--- src/rtl/tick_feed_pkg.sv ---
// Shared types for the tick feed sequencer: FSM state encoding and channel-index width helper.
package tick_feed_pkg;

    typedef enum logic [2:0] {
        StIdle,
        StWait,
        StFetch,
        StLoad,
        StPresent
    } state_e;

    // A single-channel build still carries a 1-bit channel field.
    function automatic int unsigned ch_width(input int unsigned num_ch);
        return (num_ch <= 1) ? 1 : $clog2(num_ch);
    endfunction

endpackage

--- src/rtl/tick_interval_timer.sv ---
// Free-running tick generator: counts 0..interval and pulses tick on the terminal count.
module tick_interval_timer #(
    parameter int unsigned Width = 16
) (
    input  logic             clk,
    input  logic             rst,
    input  logic             en_i,
    input  logic             load_i,
    input  logic [Width-1:0] interval_i,
    output logic             tick_o
);

    logic [Width-1:0] count_q, count_d;
    logic [Width-1:0] interval_q, interval_d;

    always_comb begin
        tick_o     = en_i && (count_q == interval_q);
        count_d    = count_q;
        interval_d = interval_q;
        if (load_i) begin
            count_d    = '0;
            interval_d = interval_i;
        end else if (en_i) begin
            count_d = tick_o ? '0 : count_q + Width'(1);
        end
    end

    always_ff @(posedge clk or posedge rst) begin
        if (rst) begin
            count_q    <= '0;
            interval_q <= '0;
        end else begin
            count_q    <= count_d;
            interval_q <= interval_d;
        end
    end

endmodule

--- src/rtl/tick_feed_sequencer.sv ---
// Tick-paced ROM replay source streaming one row of NUM_CH samples per tick over valid/ready.
// Define TICK_FEED_LOOP_EN to wrap to row 0 after the last row instead of stopping with done.
module tick_feed_sequencer
    import tick_feed_pkg::*;
#(
    parameter int unsigned DATA_WIDTH     = 16,
    parameter int unsigned NUM_CH         = 4,
    parameter int unsigned IDX_WIDTH      = 10,
    parameter int unsigned INTERVAL_WIDTH = 16,
    parameter int unsigned OVR_WIDTH      = 8,
    localparam int unsigned CH_W          = ch_width(NUM_CH)
) (
    input  logic                      clk,
    input  logic                      rst,
    input  logic                      start,
    input  logic                      stop,
    input  logic [INTERVAL_WIDTH-1:0] interval,
    output logic [IDX_WIDTH+CH_W-1:0] rom_addr,
    input  logic [DATA_WIDTH-1:0]     rom_data,
    output logic                      out_valid,
    input  logic                      out_ready,
    output logic [DATA_WIDTH-1:0]     out_data,
    output logic [CH_W-1:0]           out_ch,
    output logic                      out_last,
    output logic                      busy,
    output logic                      done,
    output logic [OVR_WIDTH-1:0]      overrun_cnt
);

    localparam int unsigned SUM_W = IDX_WIDTH + 2;

    state_e                  state_q, state_d;
    logic [IDX_WIDTH-1:0]    row_q, row_d;
    logic [IDX_WIDTH-1:0]    skip_q, skip_d;
    logic [CH_W-1:0]         ch_q, ch_d;
    logic                    stop_pend_q, stop_pend_d;
    logic                    done_q, done_d;
    logic [OVR_WIDTH-1:0]    ovr_q, ovr_d;
    logic [DATA_WIDTH-1:0]   data_q, data_d;
    logic [CH_W-1:0]         och_q, och_d;
    logic                    last_q, last_d;

    logic                    tick, timer_en, start_acc, drop, stop_eff, hs, last_ch, end_of_data;
    logic [SUM_W-1:0]        row_sum;
    logic [IDX_WIDTH-1:0]    row_next;

    assign timer_en  = (state_q != StIdle);
    assign start_acc = (state_q == StIdle) && start && !stop;
    assign drop      = tick && (state_q != StWait);
    assign stop_eff  = stop || stop_pend_q;
    assign hs        = (state_q == StPresent) && out_ready;
    assign last_ch   = (ch_q == CH_W'(NUM_CH - 1));

    // Each tick dropped during the burst pushes the next row one further ahead.
    assign row_sum = SUM_W'(row_q) + SUM_W'(skip_q) + SUM_W'(1) + SUM_W'(drop);

`ifdef TICK_FEED_LOOP_EN
    assign end_of_data = 1'b0;
    assign row_next    = row_sum[IDX_WIDTH-1:0];
`else
    assign end_of_data = &row_q;
    assign row_next    = (row_sum >= SUM_W'(2**IDX_WIDTH - 1)) ? {IDX_WIDTH{1'b1}}
                                                               : row_sum[IDX_WIDTH-1:0];
`endif

    tick_interval_timer #(
        .Width (INTERVAL_WIDTH)
    ) u_timer (
        .clk        (clk),
        .rst        (rst),
        .en_i       (timer_en),
        .load_i     (start_acc),
        .interval_i (interval),
        .tick_o     (tick)
    );

    always_ff @(posedge clk or posedge rst) begin
        if (rst) begin
            state_q <= StIdle;
        end else begin
            state_q <= state_d;
        end
    end

    always_comb begin
        state_d = state_q;
        unique case (state_q)
            StIdle:    if (start && !stop) state_d = StWait;
            StWait: begin
                if (stop_eff)  state_d = StIdle;
                else if (tick) state_d = StFetch;
            end
            StFetch:   state_d = stop_eff ? StIdle : StLoad;
            StLoad:    state_d = stop_eff ? StIdle : StPresent;
            StPresent: begin
                // Stop is honoured only at a handshake so a presented sample is never withdrawn.
                if (out_ready) begin
                    if (!last_ch)                     state_d = stop_eff ? StIdle : StFetch;
                    else if (end_of_data || stop_eff) state_d = StIdle;
                    else                              state_d = StWait;
                end
            end
            default:   state_d = StIdle;
        endcase
    end

    always_comb begin
        out_valid   = (state_q == StPresent);
        busy        = (state_q != StIdle);
        rom_addr    = {row_q, ch_q};
        out_data    = data_q;
        out_ch      = och_q;
        out_last    = last_q;
        done        = done_q;
        overrun_cnt = ovr_q;
    end

    always_comb begin
        row_d       = row_q;
        skip_d      = skip_q;
        ch_d        = ch_q;
        stop_pend_d = stop_pend_q;
        done_d      = done_q;
        ovr_d       = ovr_q;
        data_d      = data_q;
        och_d       = och_q;
        last_d      = last_q;
        if (state_q == StIdle) begin
            stop_pend_d = 1'b0;
            if (start_acc) begin
                row_d  = '0;
                skip_d = '0;
                ch_d   = '0;
                done_d = 1'b0;
            end
        end else begin
            if (stop) stop_pend_d = 1'b1;
            if (drop) begin
                if (!(&ovr_q))  ovr_d  = ovr_q + OVR_WIDTH'(1);
                if (!(&skip_q)) skip_d = skip_q + IDX_WIDTH'(1);
            end
            if ((state_q == StWait) && tick) ch_d = '0;
            if (state_q == StLoad) begin
                data_d = rom_data;
                och_d  = ch_q;
                last_d = last_ch;
            end
            if (hs) begin
                if (!last_ch) begin
                    ch_d = ch_q + CH_W'(1);
                end else begin
                    ch_d   = '0;
                    skip_d = '0;
                    row_d  = row_next;
                    if (end_of_data) done_d = 1'b1;
                end
            end
        end
    end

    always_ff @(posedge clk or posedge rst) begin
        if (rst) begin
            row_q       <= '0;
            skip_q      <= '0;
            ch_q        <= '0;
            stop_pend_q <= 1'b0;
            done_q      <= 1'b0;
            ovr_q       <= '0;
            data_q      <= '0;
            och_q       <= '0;
            last_q      <= 1'b0;
        end else begin
            row_q       <= row_d;
            skip_q      <= skip_d;
            ch_q        <= ch_d;
            stop_pend_q <= stop_pend_d;
            done_q      <= done_d;
            ovr_q       <= ovr_d;
            data_q      <= data_d;
            och_q       <= och_d;
            last_q      <= last_d;
        end
    end

endmodule

--- config.mk ---
export PLATFORM = asap7
export DESIGN_NAME = tick_feed_sequencer
export DESIGN_NICKNAME = d
export VERILOG_FILES = /design/src/rtl/tick_feed_pkg.sv /design/src/rtl/tick_interval_timer.sv /design/src/rtl/tick_feed_sequencer.sv
export SDC_FILE = /design/constraint.sdc
export NUM_CORES = 1
export LEC_CHECK = 0
export ABC_AREA = 1
export BUFFER_PORTS_ARGS = -buffer_cell BUFx3_ASAP7_75t_R
export CORE_MARGIN = 0.75
export CORE_UTILIZATION = 40
export CORNER = TC
export CTS_CLUSTER_DIAMETER = 40
export DETAILED_ROUTE_END_ITERATION = 7
export SYNTH_ARGS = -nofsm -noshare
export SYNTH_HDL_FRONTEND = slang
export SYNTH_SLANG_ARGS = --single-unit
export TNS_END_PERCENT = 1
--- constraint.sdc ---
# times in ps, capacitances in fF
create_clock -name clk -period 1105 [get_ports clk]
set_clock_uncertainty 15 [all_clocks]
set_input_delay 276.25 -clock clk [delete_from_list [all_inputs] [get_ports clk]]
set_output_delay 276.25 -clock clk [all_outputs]
set_load 0.5 [all_outputs]
Word-level counts from Yosys, hierarchy flattened --
Index checks and enable logic that the tools add are counted.
Word-level totals: register bits after elaboration 86, logic and storage cells 95, input port bits 37
Operators by class: reduce and logical (&&, ||, !) cells 27, equal/unequal tests 11, multiplexer cells 35, bitwise logic cells 2, $add $sub $neg 7, magnitude comparators 1
Operator list (number):
- 2-to-1 mux 10 bit | 10
- 2-to-1 mux 16 bit | 3
- AND reduction 10 bit | 2
- adder 16 x 1 -> 16 bit, second input constant | 1
- equality test 16 bit | 1
- 2-to-1 mux 2 bit | 8
- 2-to-1 mux 3 bit | 5
- case mux 3 bit (5 select lines) | 1
- adder 11 x 1 -> 12 bit, second input constant | 1
- adder 12 x 1 -> 12 bit | 1
- >= comparator 12 x 10 -> 1 bit, second input constant | 1
- adder 10 x 10 -> 11 bit | 1
- adder 10 x 1 -> 10 bit, second input constant | 1
- nonzero test 2 bit | 5
- AND reduction 3 bit | 3
- adder 8 x 1 -> 8 bit, second input constant | 1
- 2-to-1 mux 1 bit | 8
- AND reduction 8 bit | 1
- logical AND 1 bit | 7
- equality test 3 x 2 -> 1 bit, second input constant | 2
- nonzero test 3 bit | 2
- inequality test 2 x 1 -> 1 bit, second input constant | 2
- AND reduction 2 bit | 2
- AND reduction 4 bit | 1
- other kinds (11) | 13

Longest topological paths before layout --
Gate-level depths: netlist of the first run.
word-level depth 9, mapped depth 22

Hierarchy --
A second synthesis of the first run with hierarchy kept.
Unflattened totals: cells, all modules 582, area, all modules 78.309 um2
Modules (own cells, without submodules):
- tick_feed_sequencer | area an instance 50.549 um2, sequential area each 20.470 um2, cells an instance 388, instances 1
- tick_interval_timer | area an instance 27.760 um2, sequential area each 12.131 um2, cells an instance 194, instances 1

Least setup slack after synthesis of the first run --
Ideal clock, no wire load.
kind register -> register, from register u_timer.count_q[7], to register row_q[0], library setup time 28.5 ps, path buffers 0, data arrival time 500.8 ps, period minus slack after synthesis 544.3 ps, slack 560.7 ps, cell stages (with the launch flop) 23, path through DFFASRHQNx1 -> XOR2x2 -> NOR2x2 -> NAND2x2 -> NOR2x2 -> INVx4 -> NOR3x1 -> NAND2x1 -> AO21x2 -> FAx1 -> NAND2x1 -> NAND2x1 -> NAND2x1 -> NAND2x1 -> AOI21x1 -> OAI21x1 -> NOR2x1 -> NAND3x1 -> AOI21x1 -> OAI21x1 -> OAI21x1 -> AOI21x1 -> OAI21x1
Between the ends: cells in the longest elaborated chain, start to end 9
RTL lines:
- from (decl) | line tick_interval_timer.sv:13 | logic [Width-1:0] count_q, count_d;
- from (signal assigned) | line tick_interval_timer.sv:33 | count_q <= count_d;
- equality test 16 bit (*) | line tick_interval_timer.sv:17 | tick_o = en_i && (count_q == interval_q);
- logical AND 1 bit (*) | line tick_interval_timer.sv:17
- logical AND 1 bit (*) | line tick_feed_sequencer.sv:49 | assign drop = tick && (state_q != StWait);
- adder 12 x 1 -> 12 bit (*) | line tick_feed_sequencer.sv:55 | assign row_sum = SUM_W'(row_q) + SUM_W'(skip_q) + SUM_W'(1) + SUM_W'(drop);
- >= comparator 12 x 10 -> 1 bit | line tick_feed_sequencer.sv:62 | assign row_next = (row_sum >= SUM_W'(2**IDX_WIDTH - 1)) ? {IDX_WIDTH{1'b1}}
- 2-to-1 mux 10 bit (*) | line tick_feed_sequencer.sv:62
- 2-to-1 mux 10 bit (*) | line tick_feed_sequencer.sv:149 | if (!last_ch) begin
- 2-to-1 mux 10 bit (*) | line tick_feed_sequencer.sv:148 | if (hs) begin
- 2-to-1 mux 10 bit (*) | line tick_feed_sequencer.sv:128 | if (state_q == StIdle) begin
- to (signal assigned) | line tick_feed_sequencer.sv:173 | row_q <= row_d;
- to (decl) | line tick_feed_sequencer.sv:33 | logic [IDX_WIDTH-1:0] row_q, row_d;
Mark *: on every way between the ends. The rest lies on a longest branch, timed or not. The select of a mux whose other input is x is not followed. A chain may end at the register's enable or synchronous reset.

Worst setup path after layout of the first run --
from register state_q[2], to register row_q[2]
Between the ends: cells in the longest elaborated chain, start to end 9
RTL lines:
- from (decl) | line tick_feed_sequencer.sv:32 | state_e state_q, state_d;
- from (signal assigned) | line tick_feed_sequencer.sv:79 | state_q <= StIdle;
- from (signal assigned) | line tick_feed_sequencer.sv:81 | state_q <= state_d;
- nonzero test 3 bit | line tick_feed_sequencer.sv:47 | assign timer_en = (state_q != StIdle);
- logical AND 1 bit | line tick_interval_timer.sv:17
- logical AND 1 bit | line tick_feed_sequencer.sv:49
- adder 12 x 1 -> 12 bit | line tick_feed_sequencer.sv:55
- >= comparator 12 x 10 -> 1 bit | line tick_feed_sequencer.sv:62
- 2-to-1 mux 10 bit | line tick_feed_sequencer.sv:62
- 2-to-1 mux 10 bit | line tick_feed_sequencer.sv:149
- 2-to-1 mux 10 bit | line tick_feed_sequencer.sv:148
- 2-to-1 mux 10 bit | line tick_feed_sequencer.sv:128
Several ways; a longest one is shown, not always the timed one. The select of a mux whose other input is x is not followed.

==> results of run 1 <==
per-layer routing:
layer	part of all wire [%]	routed length, um
M7	0	0
M6	0	0
M5	3.0	45
M3	48	713
M4	6.6	99
M2	42	630
logic make-up after synthesis:
logic type	Yosys count
DFF	86
and+or+nand+nor	215
buffers and inverters	119
other	1
AOI/OAI and AO/OA	124
adders and majority gates	2
xor gates and xnor gates	49
sequential cells by signal, summed over array words and instances (netlist names):
name                count
u_timer.count_q        16
skip_q                 10
overrun_cnt             8
out_last                1
stop_pend_q             1
out_ch                  2
out_data               16
row_q                  10
u_timer.interval_q     16
ch_q                    2
done                    1
state_q                 3
worst max-delay path, stage by stage, from the launching register on:
cell,delay (ps)
DFFASRHQNx1,82
AND3x1,61
NOR2x2,27
NAND3x2,28
NOR3x1,38
NAND2x1,21
AO21x2,28
FAx1,30
NAND2x1,25
NAND2x1,17
NAND2x1,20
NAND2x1,18
AOI21x1,17
OAI21x1,14
NOR2x1,14
NAND3x1,12
AOI21x1,16
OAI21x1,14
OAI21x1,42
AOI21x1,20
OAI21x1,15
final timing paths:
path	startpoint	to	slack (ps)	cells past startpoint
max	state_q[2]	row_q[2]	505	20
min reg2reg	overrun_cnt[6]	overrun_cnt[6]	42	1
max in group asynchronous	rst	u_timer.count_q[2]	706	3
min	overrun_cnt[6]	overrun_cnt[6]	42	1
min in group asynchronous	rst	out_last	223	2
max reg2reg	state_q[2]	row_q[2]	505	20
through the flow:
stage	total power, W	worst slack [ps]	cell area, sq um
finish	0.000296	505	94.7
global route	0.000309	482	94.7
CTS	0.000299	507	94.7
detailed placement	0.000245	500	92.9
global placement	0.000244	507	92.9
floorplan	0.000220	561	83.9
synth_stat cells (all sizes together) (6+ instances only):
cell type	n
AOI21	21
OAI21	25
XOR2	40
NOR2	84
NAND2	48
OR3	8
DFFASRHQN	86
NAND3	8
BUF	15
AND3	33
XNOR2	9
AO32	6
AND2	16
INV	104
AO21	60
final cells by class:
type / instances / area, sq um
clock buffer: 11 / 1.20
clock inverter: 4 / 0.569
fill: 1066 / 104
inverter: 104 / 4.68
multi-input combinational: 390 / 41.7
sequential: 86 / 32.6
tap: 104 / 3.03
tie: 86 / 3.76
timing repair buffer: 81 / 7.09
power by group:
group | internal, W | total [W] | switching, W
logic | 0.0000664 | 0.000127 | 0.0000604
clock network | 0.0000214 | 0.0000542 | 0.0000328
registers | 0.0000960 | 0.000115 | 0.0000191
total | 0.000184 | 0.000296 | 0.000112
==> flow_summary_export.csv, run 1 <==
group,metric,value,unit
sta,tightest_slew,162,ps
synthesis,avgSynthCellArea,0.135,sq um
finish,antenna-diode-count,0,
power,power.leakage,70.9,nW
flow_run,maxCapViolations,0,
placed_design,dp_hpwl,1160,um
clocking,cts_root_buf,"BUFx4",
routing,ant_nets,0,
clocking,clk_pin_slew_worst_paths,27,ps
synthesis,synth-warning-count,1,
clocking,worstSkewPairLatency,66,ps
floorplan,ioPinCount,79,
synthesis,synth_comb_area_leader,"simple AND/OR/NAND/NOR gates",
synthesis,ys_ff_latch,86,
clocking,ctsResizeCount,0,
placed_design,place.gp.congestion,0.542,
worst_setup_path,cp-start-kind,"register",
floorplan,start_util,40.4,%
synthesis,synth-simple-area-share,25.7,%
synthesis,yosysTopAreaCellShare,40.6,%
power,ir_drop,0.000828,V
routing,vias,5420,
routing,routed_via_density,6.26,
clocking,hold_buffers,0,
finish,layoutNonFillerInstCount,866,
sta,period_share,54.3,%
finish,layout-drive-gt1-share,24.8,%
synthesis,synth_adder_area_share,0.418,%
clocking,cts_buffers,9,
synthesis,synth_compound_area_share,16.0,%
floorplan,core_area,199,sq um
global_route,track_usage,7.66,%
routing,post-route-drc-count,0,
synthesis,yosys.area.top_type,"DFFASRHQNx1",
clocking,clockBufferDepth,2,
synthesis,synth_xor_xnor_area_share,9.85,%
global_route,grt_pass1_wl,2430,um
synthesis,synth.distinct_cells,40,
clocking,cts_tree,"done",
sta,max_slew_margin,49.4,%
sta,maxSlewViolCount,0,
worst_setup_path,cp-end-kind,"register",
global_route,busiest_layer,"M2",
floorplan,dieArea,245,sq um
sta,whs,41.6,ps
global_route,m3_usage,14.9,%
placed_design,port_buffers,78,
worst_setup_path,critPathRequiredTime,1136,ps
finish,syn_to_final_growth,18.0,%
sta,fin_setup_tns,0,ps
sta,finalHoldViolCount,0,
global_route,grt_start_max_net_pins,52,
global_route,grt_pass1_vias,5127,
floorplan,num_rows,52,
global_route,m4_usage,2.15,%
synthesis,postSynth.asyncResetShare,100,%
finish,nNetsFinal,796,
sta,fin_crit,600,ps
finish,layout_common_cells,"97 x INVx1, 86 x DFFASRHQNx1, 86 x TIEHIx1",
clocking,htreeDepth,3,
clocking,cts_setup_buffers,0,
worst_setup_path,critPathMaxFanout,7,
power,power_density,3130,mW/mm^2
global_route,use_m2,18.3,%
floorplan,dieHeight,15.7,um
routing,detail_route.wl_per_cell,1.72,um
global_route,overflow,0,
routing,drt_iter0_markers,126,
sta,rsz0062_at_grt,"no",
synthesis,synth_area,80.2,sq um
status,status,"complete, no violations",
worst_setup_path,critical_path_class,"register to register",
sta,timing.fmax,1670,MHz
synthesis,synthCells,596,
floorplan,fp.dieW,15.7,um
synthesis,yosysSeqAreaShare,40.6,%
synthesis,synth-main-ff-cell,"DFFASRHQNx1",
synthesis,synth_area_leaders,"DFFASRHQNx1 41%, NOR2x1 8.7%, XOR2x2 7.6%, AO21x1 6.4%, INVx1 5.3%",
worst_setup_path,arrival,632,ps
routing,dr.pass1.iters,3,
placed_design,dpl.cell_count,851,
sta,setup_viol,0,
finish,fin_util,47.7,%
worst_hold_path,hold_path_class,"register to register",
routing,drt-total-wl,1490,um
finish,final_common_cell,"INVx1",
clocking,clock_sinks,86,
No activity file was read; power rests on OpenSTA's default activity.
==> run 2, diff against run 1 <==
==> constraint.sdc (replaced) <==
# times in ps, capacitances in fF
create_clock -name clk -period 530 [get_ports clk]
set_clock_uncertainty 15 [all_clocks]
set_input_delay 132.5 -clock clk [delete_from_list [all_inputs] [get_ports clk]]
set_output_delay 132.5 -clock clk [all_outputs]
set_load 0.5 [all_outputs]
==> run 2 against run 1 <==
Net effect: global-route usage is 0.22 points higher; combinational power is 140% higher; largest power group unchanged; worst setup slack worse by 500 ps; register-to-register slack worse by 500 ps; clock power is 130% higher; first-iteration DRC count is 25% higher; power is 120% higher; flip-flop and latch count stayed put; worst hold slack better by 0.78 ps; core utilization is 2.1 points higher.
==> flow_summary_export.csv, run 2 (synthesis gave the netlist of run 1 again) <==
group,metric,value,unit
status,status,"complete, no violations",
sta,whs,42.4,ps
sta,rsz0062_at_grt,"yes",
placed_design,dp_slack,-5.21,ps
worst_hold_path,whs_endpoint,"overrun_cnt[6]",
routing,routed_via_density,6.16,
worst_setup_path,cp-start-kind,"register",
sta,timing.fmax,1900,MHz
sta,maxSlewViolCount,0,
clocking,hold_buffers,0,
routing,ant_nets,0,
routing,dr_wl_m3,761,um
finish,nNetsFinal,837,
power,power_density,6660,mW/mm^2
clocking,clk_pin_slew_worst_paths,26,ps
sta,fin_ws,2.36,ps
clocking,htreeDepth,3,
power,power.leakage,78.5,nW
power,power_frac_clock,18.8,%
finish,antenna-diode-count,0,
power,sequentialPowerShare,35.8,%
global_route,grt_pass1_vias,5477,
finish,layoutNonFillerInstCount,908,
finish,final_common_cell,"BUFx3",
floorplan,start_util,40.4,%
power,intPower,0.000418,W
worst_setup_path,critPathRequiredTime,561,ps
power,switchingPower,0.000240,W
worst_setup_path,critical_path_class,"register to register",
floorplan,core_area,199,sq um
worst_hold_path,hold_path_class,"register to register",
routing,drt-total-wl,1490,um
worst_setup_path,critPathMaxFanout,7,
global_route,grt_start_max_net_pins,46,
floorplan,ioPinCount,79,
finish,fin_area,98.8,sq um
clocking,worstSkewPairLatency,65,ps
global_route,track_usage,7.88,%
clocking,clockBufferDepth,2,
worst_hold_path,min_from,"overrun_cnt[6]",
worst_setup_path,arrival,558,ps
routing,m2_length,594,um
routing,vias,5590,
worst_hold_path,hold_depth,1,
routing,detail_route.wl_per_cell,1.64,um
floorplan,dieArea,245,sq um
routing,drt_iter0_markers,157,
sta,max_slew_margin,40.3,%
worst_setup_path,worstReg2RegEnd,"row_q[1]",
power,sw_frac_of_total,36.5,%
finish,layout-drive-gt1-share,28.9,%
global_route,grt_pass1_wl,2520,um
placed_design,placed_cell_area,96.4,sq um
floorplan,num_rows,52,
worst_setup_path,r2r_setup_slack,2,ps
finish,n_fill_cell,1063,
power,ir_drop,0.00220,V
finish,layout_common_cells,"120 x BUFx3, 97 x INVx1, 86 x DFFASRHQNx1, 86 x TIEHIx1, 80 x NOR2x1",
worst_setup_path,cp-end-kind,"register",
flow_run,maxCapViolations,0,
sta,finalHoldViolCount,0,
clocking,cts_tree,"done",
placed_design,port_buffers,78,
routing,dr.pass1.iters,3,
routing,post-route-drc-count,0,
sta,setup_viol,0,
floorplan,dieHeight,15.7,um
sta,period_share,99.6,%
sta,tightest_slew,191,ps
placed_design,place.gp.congestion,0.552,
finish,syn_to_final_growth,23.1,%
floorplan,fp.dieW,15.7,um
worst_setup_path,rr_startpoint,"u_timer.interval_q[14]",
routing,wl_m4,87,um
clocking,clock_sinks,86,
clocking,cts_buffers,9,
global_route,overflow,0,
power,combPwrFrac,45.4,%
clocking,ctsResizeCount,0,
clocking,cts_root_buf,"BUFx4",
sta,fin_crit,528,ps
placed_design,dp_hpwl,1160,um
placed_design,dpl.cell_count,889,
worst_setup_path,reg2regPathDepth,22,
## run 2: cell types whose count changed in the layout (fill, tap and decap cells not counted)
cell / change
BUFx3: +39
BUFx6f: +2
BUFx8: +2
INVx3: -1
NOR3x1: -1
NOR3x2: +1
## run 2: per-stage QoR
stage / setup TNS, ps / util [%] / total power, W
after floorplan: -33.6 / - / 0.000460
after global placement: -17.8 / 48.5 / 0.000538
after detailed placement: -30.3 / 48.5 / 0.000540
after CTS: 0 / 49.6 / 0.000664
after global routing: -132 / 49.7 / 0.000687
final: 0 / 49.7 / 0.000658
## run 2: final cells by class
class | instances | area (sq um) | area share, %
Clock buffer | 13 | 1.55 | 1.56
Clock inverter | 3 | 0.496 | 0.502
Inverter | 104 | 4.68 | 4.74
Multi-Input combinational cell | 390 | 41.9 | 42.4
Sequential cell | 86 | 32.6 | 33.0
Tap cell | 104 | 3.03 | 3.07
Tie cell | 86 | 3.76 | 3.81
Timing Repair Buffer | 122 | 10.8 | 10.9
## run 2: how the worst max path moves through the flow
stage,end,slack (ps),depth (start not counted),startpoint
after floorplan,row_q[0],-5,22,u_timer.count_q[7]
after global placement,row_q[1],-3,21,u_timer.count_q[10]
after detailed placement,row_q[1],-5,21,u_timer.count_q[10]
after CTS,row_q[1],4,22,u_timer.interval_q[10]
after global routing,row_q[1],-21,22,u_timer.count_q[10]
final,row_q[1],2,22,u_timer.interval_q[14]
## run 2: critical path: stages, from the launching register on
cell         delay, ps
DFFASRHQNx1         74
XNOR2x2             42
NAND2x1             13
NOR2x1              19
NAND3x2             26
BUFx3               24
NOR2x2              10
AOI21x1             20
FAx1                32
NAND2x1             24
NAND2x1             17
NAND2x1             20
NAND2x1             16
AOI21x1             16
OAI21x1             13
NOR2x1              14
NAND3x1             12
AOI21x1             16
OAI21x1             14
OAI21x1             15
BUFx6f              23
AOI21x1             12
OAI21x1             15
## run 2: repair_timing
item                       in CTS  in global routing
setup endpoints to repair       7                  7
cloned                          0                  0
pin swaps                       1                  5
setup buffers                   1                  2
## run 2: power by group through the flow
stage,Sequential (W),Combinational (W),Clock (W)
6_report,0.000236,0.000299,0.000124
2_1_floorplan,0.000240,0.000220,0
5_1_grt,0.000239,0.000315,0.000133
3_5_place_dp,0.000241,0.000299,0
3_3_place_gp,0.000240,0.000298,0
4_1_cts,0.000236,0.000301,0.000127
## run 2: layer usage
metal  GRT usage, %  share of wire, %
M2             17.7                40
M3             16.3                51
M4             1.78               5.8
M5             2.68               3.3
M6                0                 0
M7                0                 0
==> run 3, diff against run 2 <==
--- a/config.mk
+++ b/config.mk
@@ -12,6 +12,7 @@
 export CORNER = TC
 export CTS_CLUSTER_DIAMETER = 40
 export DETAILED_ROUTE_END_ITERATION = 7
+export PLACE_DENSITY_LB_ADDON = 0.2
 export SYNTH_ARGS = -nofsm -noshare
 export SYNTH_HDL_FRONTEND = slang
 export SYNTH_SLANG_ARGS = --single-unit
==> constraint.sdc (replaced) <==
# times in ps, capacitances in fF
create_clock -name clk -period 630 [get_ports clk]
set_clock_uncertainty 15 [all_clocks]
set_input_delay 157.5 -clock clk [delete_from_list [all_inputs] [get_ports clk]]
set_output_delay 157.5 -clock clk [all_outputs]
set_load 0.5 [all_outputs]
==> run 3 against run 2 <==
Net effect: via count shrank 2.8%; power shrank 20%; clock-buffer cell count shrank 2; core utilization shrank 2.0 points; cell area shrank 4.0%; non-clock buffer count shrank 41; wire length grew 0.20%; global-route usage shrank 0.17 points; flip-flop and latch count is the same; critical path type unchanged; combinational power shrank 25%; worst hold slack gained 0.51 ps.
==> flow_summary_export.csv, run 3 (synthesis gave the netlist of run 1 again) <==
group,metric,value,unit
floorplan,start_util,40.4,%
sta,tightest_slew,199,ps
floorplan,num_rows,52,
power,sw_frac_of_total,38.3,%
clocking,worstSkewPairLatency,67,ps
global_route,grt_pass1_vias,5199,
worst_setup_path,critPathRequiredTime,661,ps
power,intPower,0.000324,W
floorplan,ioPinCount,79,
finish,syn_to_final_growth,18.2,%
power,switchingPower,0.000201,W
sta,finalHoldViolCount,0,
routing,vias,5433,
worst_setup_path,reg2regPathDepth,20,
worst_hold_path,hold_depth,1,
finish,antenna-diode-count,0,
clocking,hold_buffers,0,
finish,layout-drive-gt1-share,24.9,%
power,power_frac_clock,18.9,%
routing,detail_route.wl_per_cell,1.73,um
status,status,"complete, no violations",
finish,final_common_cell,"INVx1",
sta,fin_crit,594,ps
worst_setup_path,cp_slowest_stage_delay,81,ps
worst_setup_path,critical_path_class,"register to register",
power,power.leakage,71.2,nW
placed_design,placed_cell_area,92.9,sq um
sta,timing.fmax,1680,MHz
global_route,grt_pass1_wl,2450,um
global_route,track_usage,7.71,%
global_route,overflow,0,
sta,fin_setup_tns,0,ps
placed_design,port_buffers,78,
worst_hold_path,hold_path_class,"register to register",
routing,post-route-drc-count,0,
placed_design,place.gp.congestion,0.546,
power,ir_drop,0.00143,V
worst_setup_path,crit_path_top_delay_cell,"DFFASRHQNx1",
power,p_total,0.000525,W
power,sequentialPowerShare,38.5,%
worst_setup_path,cp-start-kind,"register",
finish,n_fill_cell,1051,
clocking,clockBufferDepth,2,
clocking,cts_setup_buffers,0,
floorplan,dieHeight,15.7,um
flow_run,maxCapViolations,0,
clocking,ctsResizeCount,0,
worst_setup_path,critPathMaxFanout,7,
worst_hold_path,min_from,"overrun_cnt[6]",
routing,drt_iter0_markers,163,
routing,routed_via_density,6.27,
worst_setup_path,arrival,625,ps
worst_setup_path,cp_top_family,"simple AND/OR/NAND/NOR gates",
global_route,grt_start_max_net_pins,46,
finish,fin_util,47.7,%
finish,layout_common_cells,"97 x INVx1, 86 x DFFASRHQNx1, 86 x TIEHIx1",
sta,whs,42.9,ps
worst_setup_path,r2r_setup_slack,36,ps
sta,period_share,94.2,%
worst_setup_path,crit_top_cell,"NAND2x1",
clocking,clk_pin_slew_worst_paths,27,ps
clocking,htreeDepth,3,
clocking,cts_root_buf,"BUFx4",
floorplan,fp.dieW,15.7,um
sta,maxSlewViolCount,0,
worst_setup_path,worstReg2RegEnd,"row_q[0]",
sta,setup_viol,0,
power,power_density,5530,mW/mm^2
routing,dr.pass1.iters,4,
clocking,cts_buffers,9,
finish,fin_area,94.8,sq um
floorplan,core_area,199,sq um
routing,ant_nets,0,
floorplan,dieArea,245,sq um
clocking,clock_sinks,86,
worst_setup_path,worstPathCellList,"AND3x1 > NOR2x2 > NAND3x2 > NOR3x1 > NAND2x1 > AO21x2 > FAx1 > NAND2x1 > NAND2x1 > NAND2x1 > NAND2x1 > AOI21x1 > OAI21x1 > NOR2x1 > NAND3x1 > AOI21x1 > OAI21x1 > OAI21x1 > AOI21x1 > OAI21x1",
worst_setup_path,rr_startpoint,"state_q[2]",
worst_setup_path,cp-end-kind,"register",
finish,nNetsFinal,796,
sta,max_slew_margin,37.7,%
placed_design,dp_hpwl,1170,um
sta,rsz0062_at_grt,"no",
power,combPwrFrac,42.6,%
clocking,cts_tree,"done",
routing,drt-total-wl,1500,um
worst_hold_path,whs_endpoint,"overrun_cnt[6]",
worst_setup_path,crit_buf_inv,0,
run 3: cell count changes in the layout (fill, tap and decap cells not counted), sizes merged:
cell | previous run | this run
BUF | 135 | 92
INV | 106 | 108
run 3: how the worst max path moves through the flow:
stage / from / to / slack [ps] / cells past startpoint
final: state_q[2] / row_q[0] / 36 / 20
after detailed placement: state_q[2] / row_q[0] / 39 / 20
after floorplan: u_timer.count_q[7] / row_q[0] / 86 / 22
after global routing: state_q[2] / row_q[2] / 10 / 20
after global placement: state_q[2] / row_q[1] / 55 / 20
after CTS: state_q[2] / row_q[0] / 38 / 20
run 3: cell type report:
| cell class | instances | area [sq um] | area share, % |
|---|---|---|---|
| Multi-Input combinational cell | 390 | 41.7 | 44.0 |
| Tie cell | 86 | 3.76 | 3.97 |
| Inverter | 104 | 4.68 | 4.93 |
| Clock buffer | 11 | 1.20 | 1.26 |
| Tap cell | 104 | 3.03 | 3.20 |
| Timing Repair Buffer | 81 | 7.14 | 7.53 |
| Clock inverter | 5 | 0.700 | 0.738 |
| Sequential cell | 86 | 32.6 | 34.4 |
run 3: metal layers:
layer	vias up	share of wire, %	wire (um)	track usage (%)
M1	2126	-	-	-
M2	3030	41	616	17.8
M3	217	50	749	15.4
M4	60	5.3	79	1.65
M5	0	3.4	51	2.76
M6	0	0	0	0
M7	-	0	0	0
run 3: power groups by stage:
stage	registers [W]	clock network [W]	logic, W
finish	0.000202	0.0000991	0.000224
global route	0.000205	0.000108	0.000235
CTS	0.000202	0.000102	0.000225
detailed placement	0.000206	0	0.000224
global placement	0.000206	0	0.000222
floorplan	0.000202	0	0.000185
run 3: worst register-to-register path, stage delays in order (launching register included):
cell and delay, ps:
DFFASRHQNx1 81, AND3x1 61, NOR2x2 27, NAND3x2 28, NOR3x1 35, NAND2x1 22, AO21x2 28, FAx1 31
NAND2x1 25, NAND2x1 17, NAND2x1 21, NAND2x1 18, AOI21x1 17, OAI21x1 14, NOR2x1 14, NAND3x1 12
AOI21x1 16, OAI21x1 14, OAI21x1 40, AOI21x1 23, OAI21x1 15
run 3: metrics by stage:
step	setup slack (ps)	instances
floorplan	85.7	681
global placement	54.9	851
detailed placement	39.0	851
CTS	38.2	867
global route	9.96	867
finish	36.2	867
